===== src/rtl/uart_send_2480_pkg.sv =====
// Shared types and helpers for the 2480 UART transmit/receive pair.
// Optional feature macro used by this block: UART_TX_PARITY_EN.
package uart_2480_pkg;

    localparam int TX_CNT_W  = 4;
    localparam int CLK_CNT_W = 16;

    typedef enum logic [2:0] {
        IDLE,
        START,
        DATA,
        PARITY,
        STOP
    } tx_state_t;

    function automatic int bps_cnt(input int clk_freq, input int uart_bps);
        return clk_freq / uart_bps;
    endfunction

endpackage


===== src/rtl/uart_send_2480_if.sv =====
// Host-side request/status bundle of the UART transmitter.
// The host drives through the master modport; the transmitter uses the slave modport.
interface uart_send_2480_if;
    import uart_2480_pkg::*;

    logic                tx_start;
    logic [7:0]          tx_data;
    logic                tx_ready;
    logic                tx_done;
    logic [TX_CNT_W-1:0] tx_cnt;

    modport master (
        output tx_start,
        output tx_data,
        input  tx_ready,
        input  tx_done,
        input  tx_cnt
    );

    modport slave (
        input  tx_start,
        input  tx_data,
        output tx_ready,
        output tx_done,
        output tx_cnt
    );

endinterface


===== src/rtl/uart_send_2480_baud_gen.sv =====
// Bit-period timer shared by the UART transmit and receive paths.
// Counts 0..BPS_CNT-1 while enabled and pulses bit_end on the last count.
module uart_baud_gen_2480
    import uart_2480_pkg::*;
#(
    parameter int BPS_CNT = 5120
) (
    input  logic clk,
    input  logic rst,
    input  logic clear,
    input  logic enable,
    output logic bit_end
);

    localparam logic [CLK_CNT_W-1:0] LAST = CLK_CNT_W'(BPS_CNT - 1);

    logic [CLK_CNT_W-1:0] clk_cnt;

    assign bit_end = enable && (clk_cnt == LAST);

    always_ff @(posedge clk) begin
        if (rst || clear) begin
            clk_cnt <= '0;
        end else if (bit_end) begin
            clk_cnt <= '0;
        end else if (enable) begin
            clk_cnt <= clk_cnt + CLK_CNT_W'(1);
        end
    end

endmodule


===== src/rtl/uart_send_2480.sv =====
// UART transmitter, 8N1 LSB first; define UART_TX_PARITY_EN to insert an even-parity bit.
// All outputs are registered; a new request is accepted in the tx_done cycle.
module uart_send_2480
    import uart_2480_pkg::*;
#(
    parameter int CLK_FREQ = 49152000,
    parameter int UART_BPS = 9600
) (
    input  logic             sys_clk,
    input  logic             sys_rst,
    uart_send_2480_if.slave  bus,
    output logic             uart_txd
);

    localparam int BPS_CNT = bps_cnt(CLK_FREQ, UART_BPS);

    generate
        if (BPS_CNT > 65535 || BPS_CNT < 2) begin : g_bps_check
            $error("uart_send_2480: BPS_CNT out of range");
        end
    endgenerate

    tx_state_t           state, state_next;
    logic [TX_CNT_W-1:0] cnt_q, cnt_next;
    logic [7:0]          shift_q, shift_next;
    logic                txd_q, txd_next;
    logic                ready_q, ready_next;
    logic                done_q, done_next;
    logic                accept;
    logic                bit_end;
`ifdef UART_TX_PARITY_EN
    logic [7:0]          latched_q, latched_next;
`endif

    assign accept = ready_q && bus.tx_start;

    uart_baud_gen_2480 #(.BPS_CNT(BPS_CNT)) u_baud (
        .clk     (sys_clk),
        .rst     (sys_rst),
        .clear   (accept),
        .enable  (state != IDLE),
        .bit_end (bit_end)
    );

    always_ff @(posedge sys_clk) begin
        if (sys_rst) begin
            state     <= IDLE;
            cnt_q     <= '0;
            shift_q   <= '0;
            txd_q     <= 1'b1;
            ready_q   <= 1'b1;
            done_q    <= 1'b0;
`ifdef UART_TX_PARITY_EN
            latched_q <= '0;
`endif
        end else begin
            state     <= state_next;
            cnt_q     <= cnt_next;
            shift_q   <= shift_next;
            txd_q     <= txd_next;
            ready_q   <= ready_next;
            done_q    <= done_next;
`ifdef UART_TX_PARITY_EN
            latched_q <= latched_next;
`endif
        end
    end

    // Each bit boundary loads the next line level, so uart_txd changes exactly with tx_cnt.
    always_comb begin
        state_next   = state;
        cnt_next     = cnt_q;
        shift_next   = shift_q;
        txd_next     = txd_q;
        ready_next   = ready_q;
        done_next    = 1'b0;
`ifdef UART_TX_PARITY_EN
        latched_next = latched_q;
`endif
        case (state)
            IDLE: begin
                if (accept) begin
                    state_next   = START;
                    shift_next   = bus.tx_data;
                    txd_next     = 1'b0;
                    ready_next   = 1'b0;
                    cnt_next     = '0;
`ifdef UART_TX_PARITY_EN
                    latched_next = bus.tx_data;
`endif
                end
            end
            START: begin
                if (bit_end) begin
                    state_next = DATA;
                    cnt_next   = cnt_q + TX_CNT_W'(1);
                    txd_next   = shift_q[0];
                    shift_next = {1'b0, shift_q[7:1]};
                end
            end
            DATA: begin
                if (bit_end) begin
                    cnt_next = cnt_q + TX_CNT_W'(1);
                    if (cnt_q == TX_CNT_W'(8)) begin
`ifdef UART_TX_PARITY_EN
                        state_next = PARITY;
                        txd_next   = ^latched_q;
`else
                        state_next = STOP;
                        txd_next   = 1'b1;
`endif
                    end else begin
                        txd_next   = shift_q[0];
                        shift_next = {1'b0, shift_q[7:1]};
                    end
                end
            end
`ifdef UART_TX_PARITY_EN
            PARITY: begin
                if (bit_end) begin
                    state_next = STOP;
                    cnt_next   = cnt_q + TX_CNT_W'(1);
                    txd_next   = 1'b1;
                end
            end
`endif
            STOP: begin
                if (bit_end) begin
                    state_next = IDLE;
                    cnt_next   = '0;
                    txd_next   = 1'b1;
                    ready_next = 1'b1;
                    done_next  = 1'b1;
                end
            end
            default: begin
                state_next = IDLE;
                cnt_next   = '0;
                txd_next   = 1'b1;
                ready_next = 1'b1;
            end
        endcase
    end

    assign uart_txd     = txd_q;
    assign bus.tx_ready = ready_q;
    assign bus.tx_done  = done_q;
    assign bus.tx_cnt   = cnt_q;

endmodule

===== src/flat_wrapper.sv =====
// flat-port wrapper written by rule: the top's interface ports become plain ports
module uart_send_2480_flat import uart_2480_pkg::*;
#(
    parameter int CLK_FREQ = 49152000,
    parameter int UART_BPS = 9600
)
  (sys_clk, sys_rst, uart_txd, bus_tx_start, bus_tx_data, bus_tx_ready, bus_tx_done, bus_tx_cnt);
  uart_send_2480_if bus_i ();
  input  logic sys_clk;
  input  logic sys_rst;
  output logic uart_txd;
  input wire logic [$bits(bus_i.tx_start)-1:0] bus_tx_start;
  input wire logic [$bits(bus_i.tx_data)-1:0] bus_tx_data;
  output wire logic [$bits(bus_i.tx_ready)-1:0] bus_tx_ready;
  output wire logic [$bits(bus_i.tx_done)-1:0] bus_tx_done;
  output wire logic [$bits(bus_i.tx_cnt)-1:0] bus_tx_cnt;
  assign bus_i.tx_start = bus_tx_start;
  assign bus_i.tx_data = bus_tx_data;
  assign bus_tx_ready = bus_i.tx_ready;
  assign bus_tx_done = bus_i.tx_done;
  assign bus_tx_cnt = bus_i.tx_cnt;
  uart_send_2480 #(.CLK_FREQ(CLK_FREQ), .UART_BPS(UART_BPS)) u_core (.sys_clk(sys_clk), .sys_rst(sys_rst), .bus(bus_i), .uart_txd(uart_txd));
endmodule

===== config.mk =====
export PLATFORM = ihp-sg13g2
export DESIGN_NAME = uart_send_2480_flat
export DESIGN_NICKNAME = d
export VERILOG_FILES = /design/src/rtl/uart_send_2480_pkg.sv /design/src/rtl/uart_send_2480_if.sv /design/src/rtl/uart_send_2480_baud_gen.sv /design/src/rtl/uart_send_2480.sv /design/src/flat_wrapper.sv
export SDC_FILE = /design/constraint.sdc
export NUM_CORES = 1
export LEC_CHECK = 0
export ABC_CLOCK_PERIOD_IN_PS = 1750
export BUFFER_PORTS_ARGS = -buffer_cell sg13g2_buf_4
export CAP_MARGIN = 10
export CORE_ASPECT_RATIO = 0.9
export CORE_MARGIN = 24
export CORE_UTILIZATION = 58
export CTS_CLUSTER_DIAMETER = 40
export DETAILED_ROUTE_END_ITERATION = 6
export PLACE_DENSITY = 0.88
export SETUP_SLACK_MARGIN = 0.4
export SYNTH_ARGS = -nofsm -noshare
export SYNTH_HDL_FRONTEND = slang
export SYNTH_SLANG_ARGS = --single-unit

===== constraint.sdc =====
create_clock -name sys_clk -period 1.75 [get_ports sys_clk]
set_input_delay 0.35 -clock sys_clk [delete_from_list [all_inputs] [get_ports sys_clk]]
set_output_delay 0.35 -clock sys_clk [all_outputs]
set_load 0.05 [all_outputs]

===== ihp-sg13g2_excerpts/config.mk =====
# Some lines of ihp-sg13g2/config.mk
# A value set with ?= is a default, which the design's own settings replace.
export DONT_USE_CELLS += \
sg13g2_lgcp_1 \
sg13g2_sighold \
sg13g2_slgcp_1 \
sg13g2_dfrbp_2
export MIN_ROUTING_LAYER    ?= Metal2
export MAX_ROUTING_LAYER    ?= Metal5

===== ihp-sg13g2_excerpts/tech.lef =====
# Some lines of ihp-sg13g2/lef/sg13g2_tech.lef
LAYER Metal1
  TYPE ROUTING ;
  DIRECTION HORIZONTAL ;
  PITCH 0.42 ;
  WIDTH 0.16 ;
END Metal1
LAYER Metal2
  TYPE ROUTING ;
  DIRECTION VERTICAL ;
  PITCH 0.48 ;
  WIDTH 0.20 ;
END Metal2
LAYER Metal3
  TYPE ROUTING ;
  DIRECTION HORIZONTAL ;
  PITCH 0.42 ;
  WIDTH 0.20 ;
END Metal3
LAYER Metal4
  TYPE ROUTING ;
  DIRECTION VERTICAL ;
  PITCH 0.48 ;
  WIDTH 0.20 ;
END Metal4
LAYER Metal5
  TYPE ROUTING ;
  DIRECTION HORIZONTAL ;
  PITCH 0.42 ;
  WIDTH 0.20 ;
END Metal5
# Some lines of ihp-sg13g2/lef/sg13g2_stdcell.lef
SITE CoreSite
  CLASS CORE ;
  SIZE 0.48 BY 3.78 ;
END CoreSite

===== ihp-sg13g2_excerpts/setRC.tcl =====
# Some lines of ihp-sg13g2/setRC.tcl
# kohm/um and pF/um, for estimates until the routed wires are extracted.
set_layer_rc -layer Metal2 -resistance 2.53519E-03 -capacitance 1.69121E-04
set_layer_rc -layer Metal3 -resistance 1.54329E-03 -capacitance 1.82832E-04
set_layer_rc -layer Metal4 -resistance 6.31424E-04 -capacitance 1.66454E-04
set_layer_rc -layer Metal5 -resistance 6.84051E-04 -capacitance 8.57431E-05
set_wire_rc -signal -resistance 2.07259E-03 -capacitance 1.73072E-04
set_wire_rc -clock -resistance 2.48603E-03 -capacitance 1.44812E-04

===== ihp-sg13g2_excerpts/cells.lib =====
/* An excerpt, not the whole library; the values are those that the flow read. Cells: for some kinds
   of gate, the type with the most instances after synthesis of the first run. Some cells of the
   worst setup path after layout of the first run are included. Delay tables are given for some arcs
   of that path, cut to the rows and columns near its slews and loads. Of an arc's conditions, only
   those that set its delay on the path are kept. The other tables are samples, cut to their first
   index points. Other cells, attributes and tables are omitted. */
/* ihp-sg13g2/lib/sg13g2_stdcell_typ_1p20V_25C.lib */
library (sg13g2_stdcell_typ_1p20V_25C) {
  delay_model : table_lookup;
  capacitive_load_unit (1,pf);
  leakage_power_unit : "1pW";
  time_unit : "1ns";
  voltage_unit : "1V";
  nom_temperature : 25;
  nom_voltage : 1.2;
  operating_conditions (sg13g2_stdcell_typ_1p20V_25C) {
    process : 1;
    temperature : 25;
    voltage : 1.2;
  }
  lu_table_template (TIMING_DELAY_7x7ds1) {
    variable_1 : input_net_transition;
    variable_2 : total_output_net_capacitance;
  }
  power_lut_template (passive_POWER_7x1ds1) {
    variable_1 : input_transition_time;
  }
  cell (sg13g2_a221oi_1) {
    area : 14.5152;
    pin (Y) {
      direction : "output";
      function : "!((A1*A2)+(B1*B2)+C1)";
      timing () {
        related_pin : "C1";
        timing_sense : negative_unate;
        timing_type : combinational;
        when : "(!A1 * !A2 * B1 * !B2)";
        cell_fall (TIMING_DELAY_7x7ds1) {
          index_1 ("0.0186, 0.0966, 0.174");
          index_2 ("0.001, 0.0234");
          values ( \
            "0.0251661, 0.0766591", \
            "0.0502462, 0.123242", \
            "0.0637931, 0.158347" \
          );
        }
      }
    }
    pin (A1) {
      direction : "input";
      capacitance : 0.00296655;
    }
    pin (A2) {
      direction : "input";
      capacitance : 0.00300247;
    }
    pin (B1) {
      direction : "input";
      capacitance : 0.00292453;
    }
    pin (B2) {
      direction : "input";
      capacitance : 0.00302059;
    }
    pin (C1) {
      direction : "input";
      capacitance : 0.0028559;
    }
  }
  cell (sg13g2_and3_1) {
    area : 12.7008;
    pin (X) {
      direction : "output";
      function : "(A*B*C)";
      timing () {
        related_pin : "B";
        timing_sense : positive_unate;
        timing_type : combinational;
        cell_rise (TIMING_DELAY_7x7ds1) {
          index_1 ("0.0186, 0.0966");
          index_2 ("0.001, 0.0234");
          values ( \
            "0.0991048, 0.174572", \
            "0.129781, 0.205969" \
          );
        }
      }
    }
    pin (A) {
      direction : "input";
      capacitance : 0.00253572;
    }
    pin (B) {
      direction : "input";
      capacitance : 0.00251441;
    }
    pin (C) {
      direction : "input";
      capacitance : 0.00252248;
    }
  }
  cell (sg13g2_buf_2) {
    area : 9.072;
    pin (X) {
      direction : "output";
      function : "A";
      timing () {
        related_pin : "A";
        timing_sense : positive_unate;
        timing_type : combinational;
        cell_rise (TIMING_DELAY_7x7ds1) {
          index_1 ("0.0966, 0.174, 0.3294");
          index_2 ("0.001, 0.0468, 0.078");
          values ( \
            "0.0935084, 0.164723, 0.20844", \
            "0.117733, 0.190429, 0.234213", \
            "0.152792, 0.229717, 0.272788" \
          );
        }
      }
    }
    pin (A) {
      direction : "input";
      capacitance : 0.00261926;
    }
  }
  cell (sg13g2_dfrbpq_1) {
    area : 48.9888;
    cell_leakage_power : 510.516;
    pin (Q) {
      direction : "output";
      function : "IQ";
    }
    pin (CLK) {
      direction : "input";
      capacitance : 0.00276968;
      internal_power () {
        rise_power (passive_POWER_7x1ds1) {
          index_1 ("0.0186, 0.0966, 0.174");
          values ( \
            "0.0110468, 0.0106605, 0.0106869" \
          );
        }
      }
    }
    pin (D) {
      direction : "input";
      capacitance : 0.00141962;
    }
    pin (RESET_B) {
      direction : "input";
      capacitance : 0.00508666;
    }
    ff (IQ,IQN) {
      clear : "RESET_B'";
      clocked_on : "CLK";
      next_state : "D";
    }
  }
  cell (sg13g2_dfrbpq_2) {
    area : 50.8032;
    pin (Q) {
      direction : "output";
      function : "IQ";
      timing () {
        related_pin : "CLK";
        timing_sense : non_unate;
        timing_type : rising_edge;
        cell_fall (TIMING_DELAY_7x7ds1) {
          index_1 ("0.0186, 0.0966");
          index_2 ("0.001, 0.0468, 0.078");
          values ( \
            "0.166796, 0.229169, 0.264228", \
            "0.204373, 0.266674, 0.301771" \
          );
        }
      }
    }
    pin (CLK) {
      direction : "input";
      capacitance : 0.00277906;
    }
    pin (D) {
      direction : "input";
      capacitance : 0.00142328;
    }
    pin (RESET_B) {
      direction : "input";
      capacitance : 0.00513072;
    }
    ff (IQ,IQN) {
      clear : "RESET_B'";
      clocked_on : "CLK";
      next_state : "D";
    }
  }
  cell (sg13g2_nand2_1) {
    area : 7.2576;
    cell_leakage_power : 81.2456;
    pin (Y) {
      direction : "output";
      function : "!(A*B)";
    }
    pin (A) {
      direction : "input";
      capacitance : 0.00288593;
    }
    pin (B) {
      direction : "input";
      capacitance : 0.00297812;
    }
  }
  cell (sg13g2_nand3b_1) {
    area : 12.7008;
    pin (Y) {
      direction : "output";
      function : "!(!A_N*B*C)";
      timing () {
        related_pin : "B";
        timing_sense : negative_unate;
        timing_type : combinational;
        cell_fall (TIMING_DELAY_7x7ds1) {
          index_1 ("0.0966, 0.174");
          index_2 ("0.001, 0.0234");
          values ( \
            "0.0810279, 0.225939", \
            "0.0980159, 0.25704" \
          );
        }
      }
    }
    pin (A_N) {
      direction : "input";
      capacitance : 0.00222256;
    }
    pin (B) {
      direction : "input";
      capacitance : 0.00297309;
    }
    pin (C) {
      direction : "input";
      capacitance : 0.00298984;
    }
  }
  cell (sg13g2_nor2_1) {
    area : 7.2576;
    cell_leakage_power : 82.9235;
    pin (Y) {
      direction : "output";
      function : "!(A+B)";
      timing () {
        related_pin : "B";
        timing_sense : negative_unate;
        timing_type : combinational;
        cell_rise (TIMING_DELAY_7x7ds1) {
          index_1 ("0.0186, 0.0966");
          index_2 ("0.001, 0.0234, 0.039");
          values ( \
            "0.0354437, 0.167884, 0.257977", \
            "0.0583183, 0.203188, 0.293381" \
          );
        }
      }
    }
    pin (A) {
      direction : "input";
      capacitance : 0.00304068;
    }
    pin (B) {
      direction : "input";
      capacitance : 0.00291906;
    }
  }
  cell (sg13g2_nor4_2) {
    area : 21.7728;
    pin (Y) {
      direction : "output";
      function : "!(A+B+C+D)";
      timing () {
        related_pin : "A";
        timing_sense : negative_unate;
        timing_type : combinational;
        cell_rise (TIMING_DELAY_7x7ds1) {
          index_1 ("0.0186, 0.0966");
          index_2 ("0.001, 0.0468");
          values ( \
            "0.111204, 0.386114", \
            "0.13666, 0.41212" \
          );
        }
      }
    }
    pin (A) {
      direction : "input";
      capacitance : 0.00575888;
    }
    pin (B) {
      direction : "input";
      capacitance : 0.00571716;
    }
    pin (C) {
      direction : "input";
      capacitance : 0.00567206;
    }
    pin (D) {
      direction : "input";
      capacitance : 0.00553397;
    }
  }
  cell (sg13g2_xor2_1) {
    area : 14.5152;
    cell_leakage_power : 184.817;
    pin (X) {
      direction : "output";
      function : "(A^B)";
    }
    pin (A) {
      direction : "input";
      capacitance : 0.00574527;
    }
    pin (B) {
      direction : "input";
      capacitance : 0.00513561;
    }
  }
}

### Use of the excerpt's cells after synthesis of the first run

Cells by type:

| cell type | count | total area (um2) |
|---|---|---|
| dfrbpq_1 | 34 | 1665.6 |
| nor2_1 | 30 | 217.7 |
| xor2_1 | 12 | 174.2 |
| nand2_1 | 11 | 79.8 |
| and3_1 | 9 | 114.3 |
| a221oi_1 | 7 | 101.6 |
| nand3b_1 | 3 | 38.1 |
| nor4_2 | 2 | 43.5 |
| buf_2 | 2 | 18.1 |
| types not in the excerpt (21) | 83 | 832.7 |
| total | 193 | 3285.8 |

### Slew, load and delay along the final worst setup path of the first run

Loads are pin plus wire capacitance. Wire resistance can move a delay away from a plain table lookup.

| launch | value |
|---|---|
| path type | register -> register |
| clock arrival at the launching flip-flop | 0.2207 ns |

Arcs:

| cell type | arc | transitions | wire delay to the input (ns) | slew at the input (ns) | load (pF) | cell delay (ns) |
|---|---|---|---|---|---|---|
| dfrbpq_2 | CLK to Q | rise to fall | 0.0000 | 0.0398 | 0.0138 | 0.1944 |
| nor4_2 | A to Y | fall to rise | 0.0001 | 0.0342 | 0.0045 | 0.1372 |
| nand3b_1 | B to Y | rise to fall | 0.0000 | 0.1035 | 0.0046 | 0.1062 |
| buf_4 | A to X | fall to fall | 0.0000 | 0.0715 | 0.0248 | 0.1043 |
| nor4_2 | B to Y | fall to rise | 0.0004 | 0.0340 | 0.0156 | 0.1988 |
| buf_2 | A to X | rise to rise | 0.0003 | 0.1916 | 0.0316 | 0.1703 |
| and3_1 | B to X | rise to rise | 0.0004 | 0.0773 | 0.0044 | 0.1338 |
| a221oi_1 | C1 to Y | rise to fall | 0.0000 | 0.0372 | 0.0049 | 0.0410 |
| nor2_1 | B to Y | fall to rise | 0.0000 | 0.0877 | 0.0037 | 0.0730 |

| at the end point | value |
|---|---|
| arrival | 1.3811 ns |
| data required time | 1.8451 ns |
| path slack | 0.4640 ns |

==> impl_metrics.env, run 1 <==
export IMPL_required_ps=1850
export IMPL_postRouteAntennaNets=0
export IMPL_wl_mm=5.59
export IMPL_die_h_um=119
export IMPL_path_class="reg2reg"
export IMPL_cts_root_buf="buf_4"
export IMPL_dieArea_sq_mm=0.0152
export IMPL_drc=0
export IMPL_netlist_top_cells_area="dfrbpq_1, nor2_1, xor2_1"
export IMPL_final_common_cell="tiehi"
export IMPL_start_util_pct=61.0
export IMPL_ys_warn_count=1
export IMPL_drv_fanout=0
export IMPL_drt_iter0_drc=120
export IMPL_fin_total_pwr_mw=1.59
export IMPL_synth_top_area_share_pct=50.7
export IMPL_cts_buffer_depth=2
export IMPL_p_switching_mw=0.268
export IMPL_slew_headroom_pct=89.4
export IMPL_rsz0062_at_grt="true"
export IMPL_grt_pass1_wl_mm=9.05
export IMPL_status="finished, final reports clean"
export IMPL_seqPwrFrac_pct=68.1
export IMPL_cts_made_buffers=9
export IMPL_worstPathArrival_ps=1380
export IMPL_io_pins=18
export IMPL_min_path_type="in2reg"
export IMPL_wl_per_cell_um=20.3
export IMPL_routed_via_density=5.67
export IMPL_yosys_cell_types_count=30
export IMPL_fin_ws_ps=464
export IMPL_clock_latency_ps=220
export IMPL_max_freq_ghz=0.778
export IMPL_worst_pin_slew_ps=265
export IMPL_final_cells=275
export IMPL_first_pass_iters=4
export IMPL_period_share_pct=73.5
export IMPL_utilization_pct=75.9
export IMPL_fin_hold_ws_ps=289
export IMPL_setup_viol_count_final=0
export IMPL_grt_pass1_vias=1569
export IMPL_drive_gt1_share_pct=17.1
export IMPL_drv_slew=0
export IMPL_p_comb_share_pct=7.7
export IMPL_leakagePower_nw=102
export IMPL_dieWidth_um=127
export IMPL_min_from="sys_rst"
export IMPL_ys_seq_elements=34
export IMPL_syn_to_final_growth_pct=24.5
export IMPL_core_sq_mm=0.00539
export IMPL_clock_skew_ps=4.24
export IMPL_mostFrequentLayoutCells="tiehi, nor2_1, dfrbpq_1"
export IMPL_vdd_drop_max_v=0.00705
export IMPL_dp_cells=240
export IMPL_endpoint_kind="register"
export IMPL_nWellTaps=0
export IMPL_syn_inst=193
export IMPL_grt_total_usage_pct=5.31
export IMPL_switching_share_pct=16.8
export IMPL_period_needed_ps=1290
export IMPL_hpwl_mm=3.89
export IMPL_grt_ovfl_total=0
export IMPL_netlist_area_sq_mm=0.00329
export IMPL_gp_congestion=0.481
export IMPL_h_tree_depth=3
export IMPL_tns_ps=0
export IMPL_place_area_sq_mm=0.00372
export IMPL_cts_tree="built"
export IMPL_clk_pin_slew_ps=40
export IMPL_num_vias=1560
export IMPL_clock_power_share_pct=24.2
export IMPL_fin_area_sq_mm=0.00409
export IMPL_crit_start="u_core.u_baud.clk_cnt[10]"
export IMPL_dp_slack_ps=324
export IMPL_hold_violations=0
export IMPL_yosysTopAreaCell="dfrbpq_1"
export IMPL_synth_seq_area_share_pct=50.7
export IMPL_syn_avg_cell_area_sq_um=17.0
export IMPL_start_kind="register"
export IMPL_cp_max_fo=8
export IMPL_internal_power_mw=1.32
export IMPL_reg2reg_from="u_core.u_baud.clk_cnt[10]"
export IMPL_cts_sinks=34
export IMPL_ys_flop_type="dfrbpq_1"
export IMPL_finalNetCount=282
export IMPL_power_density_mw_per_mm2=389
export IMPL_portBuffers=17
export IMPL_n_antenna_cell=0
export IMPL_maxCapViolCount=0
export IMPL_grt_max_degree=9
export IMPL_antenna_found_initial=0
export IMPL_std_cell_rows=18
## flip-flops by register name, indices dropped and copies added (netlist names)
register	count
u_core.shift_q	8
u_core.uart_txd	1
u_core.u_baud.clk_cnt	16
u_core.bus.tx_ready	1
u_core.state	3
u_core.bus.tx_done	1
u_core.bus.tx_cnt	4
## routing by layer
metal,GRT usage [%],routed length (um)
Metal2,13.8,3020
Metal3,8.04,2380
Metal4,0,176
Metal5,0,7
## repair_timing
action	4_1_cts	5_1_grt
gates resized for setup	3	11
hold buffers	0	0
setup endpoints to repair	19	23
setup buffers	5	15
pin swaps	4	11
## layout make-up
| type | instances | area [sq um] |
|---|---|---|
| timing repair buffer | 45 | 475 |
| sequential | 34 | 1670 |
| clock inverter | 6 | 32.7 |
| inverter | 4 | 21.8 |
| tie | 34 | 247 |
| multi-input combinational | 143 | 1510 |
| fill | 239 | 1300 |
| clock buffer | 9 | 131 |
## cells in the mapped netlist (2+ instances only)
library cell,n
nor2_1,30
a221oi_1,7
nor4_2,2
or3_1,2
nor4_1,2
xnor2_1,7
xor2_1,12
nand2_1,11
dfrbpq_1,34
buf_4,2
a22oi_1,3
and2_1,6
buf_1,6
o21ai_1,7
nor3_1,8
nor2b_1,5
and3_1,9
buf_2,2
or2_1,3
nand4_1,5
nand3b_1,3
nand2b_1,6
inv_1,4
nand3_1,6
a21oi_1,6
## final timing paths
path | slack, ps | to | cells after the start
setup / recovery | 460 | u_core.shift_q[5] | 8
hold / removal | 290 | u_core.bus.tx_cnt[0] | 2
setup reg to reg | 460 | u_core.shift_q[5] | 8
hold reg to reg | 320 | u_core.shift_q[7] | 2
## logic make-up (layout without fill, tap and decap cells)
logic type	count (synthesis)	in the layout	synth area share, %
AND/OR/NAND/NOR	99	99	27.9
other	1	34	0.221
multiplexers	1	1	0.552
AO/OA/AOI/OAI	24	24	8.06
buffers and inverters	15	64	4.14
XOR/XNOR	19	19	8.39
flip-flops	34	34	50.7
## critical path: stages, from the launching register on
cell and delay (ps):
dfrbpq_2 190, nor4_2 140, nand3b_1 110, buf_4 100
nor4_2 200, buf_2 170, and3_1 130, a221oi_1 40
nor2_1 70
## power by group through the flow
stage	clock, mW	combinational [mW]	sequential (mW)
floorplan	0	0.0721	1.10
global route	0.433	0.136	1.09
finish	0.385	0.123	1.08
CTS	0.399	0.116	1.08
global placement	0	0.107	1.10
detailed placement	0	0.108	1.10
Power figures use the tool's default switching activity.
==> run 2, diff against run 1 <==
--- a/config.mk
+++ b/config.mk
@@ -5,7 +5,7 @@
 export SDC_FILE = /design/constraint.sdc
 export NUM_CORES = 1
 export LEC_CHECK = 0
-export ABC_CLOCK_PERIOD_IN_PS = 1750
+export ABC_CLOCK_PERIOD_IN_PS = 1300
 export BUFFER_PORTS_ARGS = -buffer_cell sg13g2_buf_4
 export CAP_MARGIN = 10
 export CORE_ASPECT_RATIO = 0.9
==> constraint.sdc (replaced) <==
create_clock -name sys_clk -period 1.3 [get_ports sys_clk]
set_input_delay 0.26 -clock sys_clk [delete_from_list [all_inputs] [get_ports sys_clk]]
set_output_delay 0.26 -clock sys_clk [all_outputs]
set_load 0.05 [all_outputs]
==> run 2 against run 1 <==
The run now ends with setup timing unresolved. Sequential power rose by 35%. First-iteration DRC count up 49%. Flip-flop and latch count unchanged. Combinational power is 73% higher. Critical path type unchanged. Largest cell class unchanged. Largest power group unchanged.
==> impl_metrics.env, run 2 (synthesized netlist as in run 1, its figures left out) <==
export IMPL_top_register="u_core.u_baud.clk_cnt"
export IMPL_io_pins=18
export IMPL_min_from="sys_rst"
export IMPL_wl_mm=7.80
export IMPL_final_cells=326
export IMPL_crit_path_max_incr_delay_ps=280
export IMPL_path_class="reg2reg"
export IMPL_leakagePower_nw=85.2
export IMPL_rsz0062_at_grt="true"
export IMPL_first_pass_iters=4
export IMPL_cts_sinks=34
export IMPL_start_kind="register"
export IMPL_num_vias=1909
export IMPL_std_cell_rows=18
export IMPL_reg2reg_to="u_core.state[2]"
export IMPL_hpwl_mm=4.61
export IMPL_drive_gt1_share_pct=25.8
export IMPL_dieArea_sq_mm=0.0152
export IMPL_grt_pass1_vias=1797
export IMPL_worst_r2r_setup_slack_ps=-190
export IMPL_endpoint_kind="register"
export IMPL_whs_path_depth=2
export IMPL_cts_root_buf="buf_4"
export IMPL_place_area_sq_mm=0.00396
export IMPL_crit_chain="nand4_1, or4_1, buf_1, buf_2, nor2_2, buf_2, and2_1, a22oi_1, nor3_1"
export IMPL_fin_area_sq_mm=0.00464
export IMPL_largest_reg_flops=16
export IMPL_nWellTaps=0
export IMPL_antenna_found_initial=0
export IMPL_period_share_pct=114
export IMPL_dieWidth_um=127
export IMPL_power_density_mw_per_mm2=473
export IMPL_wl_per_cell_um=23.9
export IMPL_period_needed_ps=1490
export IMPL_syn_to_final_growth_pct=41.4
export IMPL_mostFrequentLayoutCells="buf_1, tiehi, buf_4"
export IMPL_drc=0
export IMPL_violations="setup timing"
export IMPL_hold_violations=0
export IMPL_setup_viol_count_final=31
export IMPL_maxCapViolCount=0
export IMPL_drt_iter0_drc=179
export IMPL_holdPathEnd="u_core.bus.tx_cnt[0]"
export IMPL_worstPathArrival_ps=1550
export IMPL_finalNetCount=333
export IMPL_cp_slowest_cell="or4_1"
export IMPL_vdd_drop_max_v=0.00516
export IMPL_start_util_pct=61.0
export IMPL_dp_cells=266
export IMPL_cts_made_buffers=9
export IMPL_required_ps=1370
export IMPL_final_common_cell="buf_1"
export IMPL_slew_headroom_pct=88.1
export IMPL_clock_latency_ps=220
export IMPL_cp_max_fo=3
export IMPL_fin_hold_ws_ps=181
export IMPL_crit_top_cell="buf_2"
export IMPL_fin_total_pwr_mw=2.20
export IMPL_max_freq_ghz=0.673
export IMPL_status="finished with violations"
export IMPL_core_sq_mm=0.00539
export IMPL_grt_pass1_wl_mm=11.5
export IMPL_dp_slack_ps=-3.46
export IMPL_postRouteAntennaNets=0
export IMPL_drv_slew=0
export IMPL_cts_buffer_depth=2
export IMPL_clock_skew_ps=7.38
export IMPL_grt_total_usage_pct=6.84
export IMPL_rr_worst_depth=9
export IMPL_clk_pin_slew_ps=40
export IMPL_worst_pin_slew_ps=299
export IMPL_min_path_type="in2reg"
export IMPL_drv_fanout=0
export IMPL_die_h_um=119
export IMPL_gp_congestion=0.491
export IMPL_grt_ovfl_total=0
export IMPL_cts_tree="built"
export IMPL_routed_via_density=5.86
export IMPL_fin_ws_ps=-186
export IMPL_reg2reg_from="u_core.u_baud.clk_cnt[3]"
export IMPL_h_tree_depth=3
export IMPL_n_antenna_cell=0
export IMPL_portBuffers=17
export IMPL_grt_max_degree=9
-- run 2: worst max-delay path, delay by kind of cell (launching register included) --
kind,cells,cell delay [ps]
AO/OA/AOI/OAI,1,60
AND/OR/NAND/NOR,5,810
buffers and inverters,3,260
flip-flops,1,200
-- run 2: final cells by class --
class / instances / area, sq um
flip-flops and latches: 34 / 1690
multi-input cells: 143 / 1560
repair buffers: 96 / 956
fillers: 171 / 744
tie cells: 34 / 247
clock buffers: 9 / 131
clock inverters: 6 / 32.7
inverters: 4 / 23.6
-- run 2: timing repair --
item / CTS / global route
pin swaps: 33 / 26
setup endpoints to repair: 36 / 37
hold buffers: 0 / 0
resized for setup: 34 / 17
setup buffers: 31 / 14
-- run 2: report_power, final --
part / internal [mW] / switching (mW) / total (mW)
Combinational: 0.0929 / 0.120 / 0.213
Clock: 0.267 / 0.252 / 0.519
Sequential: 1.45 / 0.0143 / 1.46
Total: 1.81 / 0.386 / 2.20
-- run 2: how the worst max path moves through the flow --
stage,from,to,slack [ps],cells past startpoint
4_1_cts,u_core.u_baud.clk_cnt[0],u_core.bus.tx_cnt[2],-1,9
5_1_grt,u_core.u_baud.clk_cnt[3],u_core.state[2],-240,9
2_1_floorplan,u_core.u_baud.clk_cnt[14],u_core.shift_q[0],50,7
3_3_place_gp,u_core.u_baud.clk_cnt[6],u_core.bus.tx_cnt[0],9,7
3_5_place_dp,u_core.u_baud.clk_cnt[6],u_core.bus.tx_cnt[0],-3,7
6_report,u_core.u_baud.clk_cnt[3],u_core.state[2],-190,9
-- run 2: layer usage --
layer	routed length, um	global-route usage [%]	vias to the layer above
Metal5	0	0	-
Metal2	4080	18.4	865
Metal3	3010	9.80	125
Metal1	-	-	919
Metal4	709	0.154	0
-- run 2: per-stage QoR --
stage               utilization, %  TNS, ps
finish                        86.2    -3490
global route                  86.2    -5320
CTS                           82.8    -1.14
detailed placement            73.5    -3.46
global placement              73.5        0
floorplan                        -        0
==> run 3, diff against run 2 <==
--- a/config.mk
+++ b/config.mk
@@ -7,14 +7,13 @@
 export LEC_CHECK = 0
 export ABC_CLOCK_PERIOD_IN_PS = 1300
 export BUFFER_PORTS_ARGS = -buffer_cell sg13g2_buf_4
-export CAP_MARGIN = 10
+export CAP_MARGIN = 20
 export CORE_ASPECT_RATIO = 0.9
 export CORE_MARGIN = 24
 export CORE_UTILIZATION = 58
 export CTS_CLUSTER_DIAMETER = 40
 export DETAILED_ROUTE_END_ITERATION = 6
 export PLACE_DENSITY = 0.88
-export SETUP_SLACK_MARGIN = 0.4
 export SYNTH_ARGS = -nofsm -noshare
 export SYNTH_HDL_FRONTEND = slang
 export SYNTH_SLANG_ARGS = --single-unit
==> run 3 against run 2 <==
The run still ends with setup timing unresolved. Die area unchanged. Global-route usage down 1.5 points. Critical path type unchanged. First-iteration DRC count down 68%. Critical endpoint is now u_core.bus.tx_cnt[0]. Register-to-register slack better by 170 ps. Clock skew down 2.7 ps. Largest power group unchanged. Highest routed layer unchanged.
==> impl_metrics.env, run 3 (synthesized netlist as in run 1, its figures left out) <==
export IMPL_grt_pass1_vias=1526
export IMPL_n_fill_cell=232
export IMPL_setup_viol_count_final=2
export IMPL_num_vias=1541
export IMPL_core_sq_mm=0.00539
export IMPL_crit_chain="nand3_1, or4_1, o21ai_1, buf_2, mux2_1, nor2b_1"
export IMPL_critical_path_depth=6
export IMPL_grt_pass1_wl_mm=8.99
export IMPL_violations="setup timing"
export IMPL_start_kind="register"
export IMPL_fin_ws_ps=-11.1
export IMPL_worstPathArrival_ps=1420
export IMPL_p_switching_mw=0.366
export IMPL_hold_buffers=0
export IMPL_holdPathEnd="u_core.bus.tx_done"
export IMPL_wl_metal2_mm=2.96
export IMPL_nWellTaps=0
export IMPL_mostFrequentLayoutCells="tiehi, nor2_1, buf_4"
export IMPL_status="finished with violations"
export IMPL_std_cell_rows=18
export IMPL_rr_worst_depth=6
export IMPL_whs_path_depth=2
export IMPL_dr_wl_metal3_mm=2.52
export IMPL_clk_pin_slew_ps=40
export IMPL_critical_path_top_delay_family="simple AND/OR/NAND/NOR gates"
export IMPL_portBuffers=17
export IMPL_utilization_pct=76.8
export IMPL_top_register="u_core.u_baud.clk_cnt"
export IMPL_dp_slack_ps=-36.8
export IMPL_max_freq_ghz=0.763
export IMPL_rsz0062_at_grt="true"
export IMPL_drt_iter0_drc=58
export IMPL_wl_mm=5.68
export IMPL_internal_power_mw=1.79
export IMPL_dieArea_sq_mm=0.0152
export IMPL_worst_pin_slew_ps=244
export IMPL_n_antenna_cell=0
export IMPL_die_h_um=119
export IMPL_h_tree_depth=3
export IMPL_switching_share_pct=17.0
export IMPL_required_ps=1400
export IMPL_clock_power_share_pct=24.0
export IMPL_grt_ovfl_total=0
export IMPL_hold_violations=0
export IMPL_cp_max_fo=4
export IMPL_cts_made_buffers=9
export IMPL_syn_to_final_growth_pct=25.9
export IMPL_clock_latency_ps=220
export IMPL_metal4_length_um=205
export IMPL_io_pins=18
export IMPL_drive_gt1_share_pct=18.3
export IMPL_p_comb_share_pct=8.5
export IMPL_cts_tree="built"
export IMPL_cts_root_buf="buf_4"
export IMPL_gp_congestion=0.474
export IMPL_finalNetCount=285
export IMPL_cts_sinks=34
export IMPL_largest_reg_flops=16
export IMPL_min_path_type="in2reg"
export IMPL_vdd_drop_max_v=0.00287
export IMPL_min_from="sys_rst"
export IMPL_cp_slowest_cell="or4_1"
export IMPL_period_needed_ps=1310
export IMPL_multi_input_area_sq_mm=0.00150
export IMPL_slew_headroom_pct=90.3
export IMPL_drv_fanout=0
export IMPL_start_util_pct=61.0
export IMPL_hpwl_mm=4.22
export IMPL_endpoint_kind="register"
export IMPL_dieWidth_um=127
export IMPL_leakagePower_nw=102
export IMPL_reg2reg_to="u_core.bus.tx_cnt[0]"
export IMPL_maxCapViolCount=0
export IMPL_grt_total_usage_pct=5.33
export IMPL_first_pass_iters=4
export IMPL_crit_path_max_incr_delay_ps=270
export IMPL_power_density_mw_per_mm2=521
export IMPL_antenna_found_initial=0
export IMPL_drc=0
export IMPL_final_common_cell="tiehi"
export IMPL_clock_skew_ps=4.72
export IMPL_register_area_sq_mm=0.00168
export IMPL_worst_r2r_setup_slack_ps=-10
export IMPL_wl_per_cell_um=20.4
export IMPL_reg2reg_from="u_core.u_baud.clk_cnt[1]"
export IMPL_seqPwrFrac_pct=67.6
export IMPL_routed_via_density=5.54
export IMPL_worstPathBufferInverterCount=1
export IMPL_period_share_pct=101
export IMPL_drv_slew=0
export IMPL_cts_buffer_depth=2
export IMPL_grt_max_degree=9
export IMPL_postRouteAntennaNets=0
export IMPL_path_class="reg2reg"
-- run 3: power by group through the flow --
stage / Sequential, mW / Combinational, mW / Clock [mW]
after floorplan: 1.48 / 0.0970 / 0
after detailed placement: 1.47 / 0.172 / 0
after CTS: 1.46 / 0.175 / 0.529
after global routing: 1.46 / 0.201 / 0.572
final: 1.46 / 0.182 / 0.517
after global placement: 1.47 / 0.169 / 0
-- run 3: worst register-to-register path: cells and delay by family (launching register included) --
kind	cells	stage delay, ps
AND/OR/NAND/NOR	3	510
flip-flops	1	200
AO/OA/AOI/OAI	1	180
multiplexers	1	160
buffers and inverters	1	150
-- run 3: per-stage QoR --
stage                     hold slack, ps  cells  power [mW]  area [sq um]  TNS, ps
after global placement               290    255        1.64          3850        0
after CTS                            204    272        2.16          4040    -17.4
after floorplan                      277    226        1.58          3530        0
final                                214    278        2.16          4140    -19.1
after global routing                 196    278        2.23          4140    -1370
after detailed placement             294    255        1.64          3850     -168
-- run 3: worst max path at each step --
stage	startpoint	to	slack (ps)
after floorplan	u_core.state[2]	u_core.shift_q[0]	20
after global placement	u_core.u_baud.clk_cnt[14]	u_core.bus.tx_cnt[0]	3
after detailed placement	u_core.u_baud.clk_cnt[14]	u_core.shift_q[3]	-40
after CTS	u_core.u_baud.clk_cnt[10]	u_core.bus.tx_cnt[2]	-10
after global routing	u_core.u_baud.clk_cnt[15]	u_core.bus.tx_cnt[2]	-100
final	u_core.u_baud.clk_cnt[1]	u_core.bus.tx_cnt[0]	-10
-- run 3: routing by layer --
metal | vias to the layer above | global-route usage, % | part of all wire, %
Metal1 | 821 | - | -
Metal2 | 675 | 13.1 | 52
Metal3 | 45 | 8.68 | 44
Metal4 | 0 | 0.0309 | 3.6
Metal5 | - | 0 | 0
-- run 3: what timing repair did --
item | CTS | global route
gates resized for setup | 6 | 13
pin swaps | 5 | 21
setup endpoints to repair | 15 | 25
setup buffers | 2 | 6
-- run 3: area by class of cell --
type | count | share of cell area (%)
Inverter | 4 | 0.526
Clock buffer | 9 | 3.16
Clock inverter | 6 | 0.789
Timing Repair Buffer | 48 | 12.6
Multi-Input combinational cell | 143 | 36.4
Tie cell | 34 | 5.96
Sequential cell | 34 | 40.6
